## config.mk

```make
export PLATFORM = ihp-sg13g2
export DESIGN_NAME = usr_sequencer
export DESIGN_NICKNAME = d
export VERILOG_FILES = /design/src/rtl/usr_sequencer.sv
export SDC_FILE = /design/constraint.sdc
export NUM_CORES = 1
export LEC_CHECK = 0
export BUFFER_PORTS_ARGS = -buffer_cell sg13g2_buf_4
export CORE_MARGIN = 17
export CORE_UTILIZATION = 50
export CTS_CLUSTER_SIZE = 8
export DETAILED_ROUTE_END_ITERATION = 8
export PLACE_DENSITY_LB_ADDON = 0.1
export SLEW_MARGIN = 10
export SYNTH_ARGS = -nofsm -noshare
export SYNTH_HDL_FRONTEND = slang
export SYNTH_SLANG_ARGS = --single-unit
```

## constraint.sdc

```tcl
create_clock -name clk -period 1.2 [get_ports clk]
set_input_delay 0.24 -clock clk [delete_from_list [all_inputs] [get_ports clk]]
set_output_delay 0.24 -clock clk [all_outputs]
set_load 0.01 [all_outputs]
```

## src/rtl/usr_sequencer.sv

```systemverilog
// Command sequencer for the 4-bit universal shift register.
// Loads a word, shifts it count times, returns the bits that exit.
module usr_sequencer #(
  parameter int WIDTH = 4,
  parameter int CNT_W = 3
) (
  input  logic             clk,
  input  logic             rst,
  input  logic             in_valid,
  output logic             in_ready,
  input  logic [WIDTH-1:0] in_data,
  input  logic             in_dir,
  input  logic [CNT_W-1:0] in_count,
  input  logic             in_fill,
  output logic [1:0]       select,
  output logic [WIDTH-1:0] p_din,
  output logic             s_left_din,
  output logic             s_right_din,
  input  logic             s_left_dout,
  input  logic             s_right_dout,
  output logic             out_valid,
  input  logic             out_ready,
  output logic [WIDTH-1:0] out_data
);

  typedef enum logic [1:0] {
    IDLE,
    LOAD,
    SHIFT,
    DONE
  } state_t;

  localparam logic [CNT_W-1:0] MAX_CNT = CNT_W'(WIDTH);

  state_t           state;
  logic [WIDTH-1:0] data;
  logic             dir;
  logic             fill;
  logic [CNT_W-1:0] cnt;
  logic [CNT_W-1:0] idx;
  logic [WIDTH-1:0] cap;
  logic             exit_bit;
  logic [WIDTH-1:0] cap_next;

  // The bit leaving the register this cycle, before the edge shifts it out
  assign exit_bit = dir ? s_left_dout : s_right_dout;
  assign cap_next = cap | (WIDTH'(exit_bit) << idx);

  always_ff @(posedge clk) begin
    if (!rst) begin
      state       <= IDLE;
      data        <= '0;
      dir         <= 1'b0;
      fill        <= 1'b0;
      cnt         <= '0;
      idx         <= '0;
      cap         <= '0;
      in_ready    <= 1'b1;
      select      <= 2'b00;
      p_din       <= '0;
      s_left_din  <= 1'b0;
      s_right_din <= 1'b0;
      out_valid   <= 1'b0;
      out_data    <= '0;
    end else begin
      unique case (state)
        IDLE: begin
          if (in_valid) begin
            data     <= in_data;
            dir      <= in_dir;
            fill     <= in_fill;
            cnt      <= (in_count > MAX_CNT) ? MAX_CNT : in_count;
            idx      <= '0;
            cap      <= '0;
            in_ready <= 1'b0;
            select   <= 2'b11;
            p_din    <= in_data;
            state    <= LOAD;
          end
        end
        LOAD: begin
          p_din <= '0;
          if (cnt != '0) begin
            select      <= dir ? 2'b10 : 2'b01;
            s_left_din  <= dir & fill;
            s_right_din <= ~dir & fill;
            state       <= SHIFT;
          end else begin
            select    <= 2'b00;
            out_valid <= 1'b1;
            out_data  <= cap;
            state     <= DONE;
          end
        end
        SHIFT: begin
          cap <= cap_next;
          idx <= idx + CNT_W'(1);
          if (idx == cnt - CNT_W'(1)) begin
            select      <= 2'b00;
            s_left_din  <= 1'b0;
            s_right_din <= 1'b0;
            out_valid   <= 1'b1;
            out_data    <= cap_next;
            state       <= DONE;
          end
        end
        DONE: begin
          if (out_ready) begin
            out_valid <= 1'b0;
            out_data  <= '0;
            in_ready  <= 1'b1;
            state     <= IDLE;
          end
        end
        default: state <= IDLE;
      endcase
    end
  end

endmodule

```

==> impl_metrics.yaml <==
routing:
  drc_errors: 0
  drtIter0Drc: 60
  wire_per_inst_um: 20.40
  drt_first_pass_iters: 4
  via_count: 1327
  avgViaCountPerCell: 5.576
  ant_nets: 0
  wl_um: 4856
die:
  dieWidth_um: 107.5
  start_util: 0.5435
  core-area_um2: 4964
  row_count: 18
  fp.dieH_um: 107.5
  io_pins: 29
  die-area_um2: 11550
  tapCellCount: 0
pwr:
  static-leakage-power_nw: 113.0
  p_per_area_nw_per_um2: 601.0
  swShare: 0.1970
  p_int_w: 0.001661
  peakVddDrop_mv: 5.339
  p_comb_frac: 0.165
  power.switching_w: 0.0004075
  pwr-share-seq: 0.672
  power_frac_clock: 0.163
global_routing:
  grt_usage: 0.06146
  grt_pass1_vias: 1349
  grt_start_max_net_pins: 9
  grt_pass1_wl_um: 7941
  gr-total-overflow: 0
  antenna_found_initial: 0
clock_network:
  root_buffer: "buf_4"
  clock_path_buffers: 2
  clkSinkCount: 28
  clk_pin_slew_worst_paths_ps: 50
  clk_latency_ps: 190
  numCtsBuffers: 5
  htree_levels: 2
  cts_tree: "built"
run_status:
  outcome: "completed"
logic_synthesis:
  synth_seq_area_share: 0.5085
  yosys_warnings: 1
  syn-mean-instance-area_um2: 16.16
  synthCells: 167
  netlist_area_um2: 2698
  synth_seq_cells: 28
  synthDistinctLibCells: 30
setup_path:
  critPathArrivalTime_ps: 1220
  critPathMaxStageDelay_ps: 220
  worst-r2r-cell-count: 7
  crit_family: "compound AO/OA/AOI/OAI gates"
  cp-end-kind: "register"
  crit_top_cell: "a221oi_1"
  worstSetupPathType: "register to register"
  regToRegSetupSlack_ps: 40
  worstSetupStartpointType: "register"
  r2r-start: "cnt[1]$_SDFFE_PN0P_"
  cp_num_buf_inv: 2
  required_ps: 1260
  cp_max_fo: 6
  worstReg2RegEnd: "out_valid$_SDFFE_PN0P_"
  crit_slowest_cell: "dfrbpq_2"
  crit_chain: "nor2b_1, a22oi_1, a221oi_1, buf_2, a221oi_1, buf_2, a221oi_1"
min_path:
  min_path_cells: 3
  hold_start: "in_fill"
  min_to: "fill$_SDFFE_PN0P_"
  hp-class: "input port to register"
placed_design:
  place_area_um2: 3335
  io_buffers: 28
  hpwl_um: 3970
  gp_congestion: 0.5073
sta:
  skew_ps: 2.734
  slew_violations: 0
  relSlewSlack: 0.8975
  finalCritPeriodShare: 0.9676
  setup_viol: 0
  hold_slack_ps: 220.5
  finalHoldViolCount: 0
  max_freq_mhz: 861.2
  tightest_slew_ps: 257.1
  period_minus_slack_ps: 1161
  drv_fanout: 0
cells_and_area:
  nNetsFinal: 255
  drive_gt1_frac: 0.1975
  layout_common_cells: "buf_4 (33), tiehi (28), dfrbpq_1 (25), nor2_1 (23), nand2_1 (17)"
  antenna_cells: 0
  layout_commonest_cell: "buf_4"
  fin_area_um2: 3442
  area_delta_synth_final_pct: 27.57
  ff_latch_area_um2: 1377
  fillers: 246
  multi_input_area_um2: 1183
flow_run:
  drv_cap: 0
-- flip-flops by register name, indices dropped and copies added (netlist names) --
register / cells
cap: 4
cnt: 3
select: 2
p_din: 4
dir: 1
out_data: 4
idx: 3
out_valid: 1
in_ready: 1
s_left_din: 1
fill: 1
state: 2
s_right_din: 1
-- Yosys cell counts (all sizes together) --
cell type / count / area, um^2
a21o: 1 / 12.70
a21oi: 16 / 150.6
a221oi: 8 / 116.1
a22oi: 12 / 130.2
and2: 6 / 54.43
and3: 1 / 12.70
buf: 7 / 74.39
dfrbpq: 28 / 1372
inv: 11 / 61.69
mux2: 6 / 110.7
nand2: 17 / 123.4
nand2b: 3 / 27.22
nand3: 1 / 9.072
nand3b: 2 / 25.40
nand4: 2 / 21.77
nor2: 23 / 166.9
nor2b: 5 / 52.62
nor3: 3 / 34.47
o21ai: 10 / 90.72
or2: 3 / 29.03
tiehi: 1 / 7.258
xor2: 1 / 14.52
-- through the flow --
step                cells  power, W  TNS, ps  setup WS (ps)  utilization
finish                238  0.002069        0          38.88       0.6933
global route          238  0.002156   -300.8         -51.68       0.6933
CTS                   235  0.002068        0          10.27       0.6864
detailed placement    230  0.001737        0          27.20       0.6718
global placement      230  0.001729        0          71.79       0.6718
floorplan             194  0.001604        0          67.44            -
-- repair_timing --
item / CTS / global route
hold buffers: 0 / 0
setup endpoints to repair: 0 / 9
gates resized for setup: 0 / 5
setup buffers: 0 / 3
-- metal layers --
metal   wire [um]  track usage  part of all wire
Metal2       2677       0.1606              0.55
Metal3       2019      0.09345              0.42
Metal4        159            0             0.033
Metal5          0            0                 0
-- worst max path at each step --
stage | slack [ps] | endpoint | depth (start not counted) | start
6_report | 40 | out_valid$_SDFFE_PN0P_ | 7 | cnt[1]$_SDFFE_PN0P_
5_1_grt | -50 | out_valid$_SDFFE_PN0P_ | 7 | cnt[1]$_SDFFE_PN0P_
4_1_cts | 10 | out_valid$_SDFFE_PN0P_ | 5 | idx[1]$_SDFFE_PN0P_
3_5_place_dp | 30 | out_valid$_SDFFE_PN0P_ | 5 | idx[1]$_SDFFE_PN0P_
3_3_place_gp | 70 | out_valid$_SDFFE_PN0P_ | 5 | idx[1]$_SDFFE_PN0P_
2_1_floorplan | 70 | out_data[1]$_SDFFE_PN0P_ | 5 | idx[0]$_SDFFE_PN0P_
-- cell families (layout without fill, tap and decap cells) --
| group | count (synthesis) | after routing | synth area share |
|---|---|---|---|
| compound gates | 47 | 47 | 0.1855 |
| xor+xnor | 1 | 1 | 0.005381 |
| buf+inv | 18 | 62 | 0.05045 |
| flops | 28 | 28 | 0.5085 |
| mux | 6 | 6 | 0.04103 |
| other cells | 1 | 28 | 0.002690 |
| simple gates | 66 | 66 | 0.2065 |
-- power by group through the flow --
stage | combinational, W | clock (W) | sequential (W)
after global routing | 0.000379 | 0.000382 | 0.00139
after CTS | 0.000333 | 0.000348 | 0.00139
final | 0.000342 | 0.000337 | 0.00139
after global placement | 0.000327 | 0 | 0.00140
after detailed placement | 0.000332 | 0 | 0.00141
after floorplan | 0.000208 | 0 | 0.00140
-- area by class of cell --
cell class,instances,share of cell area
flip-flops and latches,28,0.4001
clock buffers,5,0.02109
tie cells,28,0.05904
repair buffers,46,0.1576
inverters,11,0.01845
multi-input cells,120,0.3437
-- worst reg2reg max path, stage delays in order (launching register included) --
cell and delay [ps]:
dfrbpq_2 220, nor2b_1 120, a22oi_1 110, a221oi_1 170, buf_2 130, a221oi_1 40, buf_2 120, a221oi_1 120
Note: power is estimated with default switching activity, not from simulation.
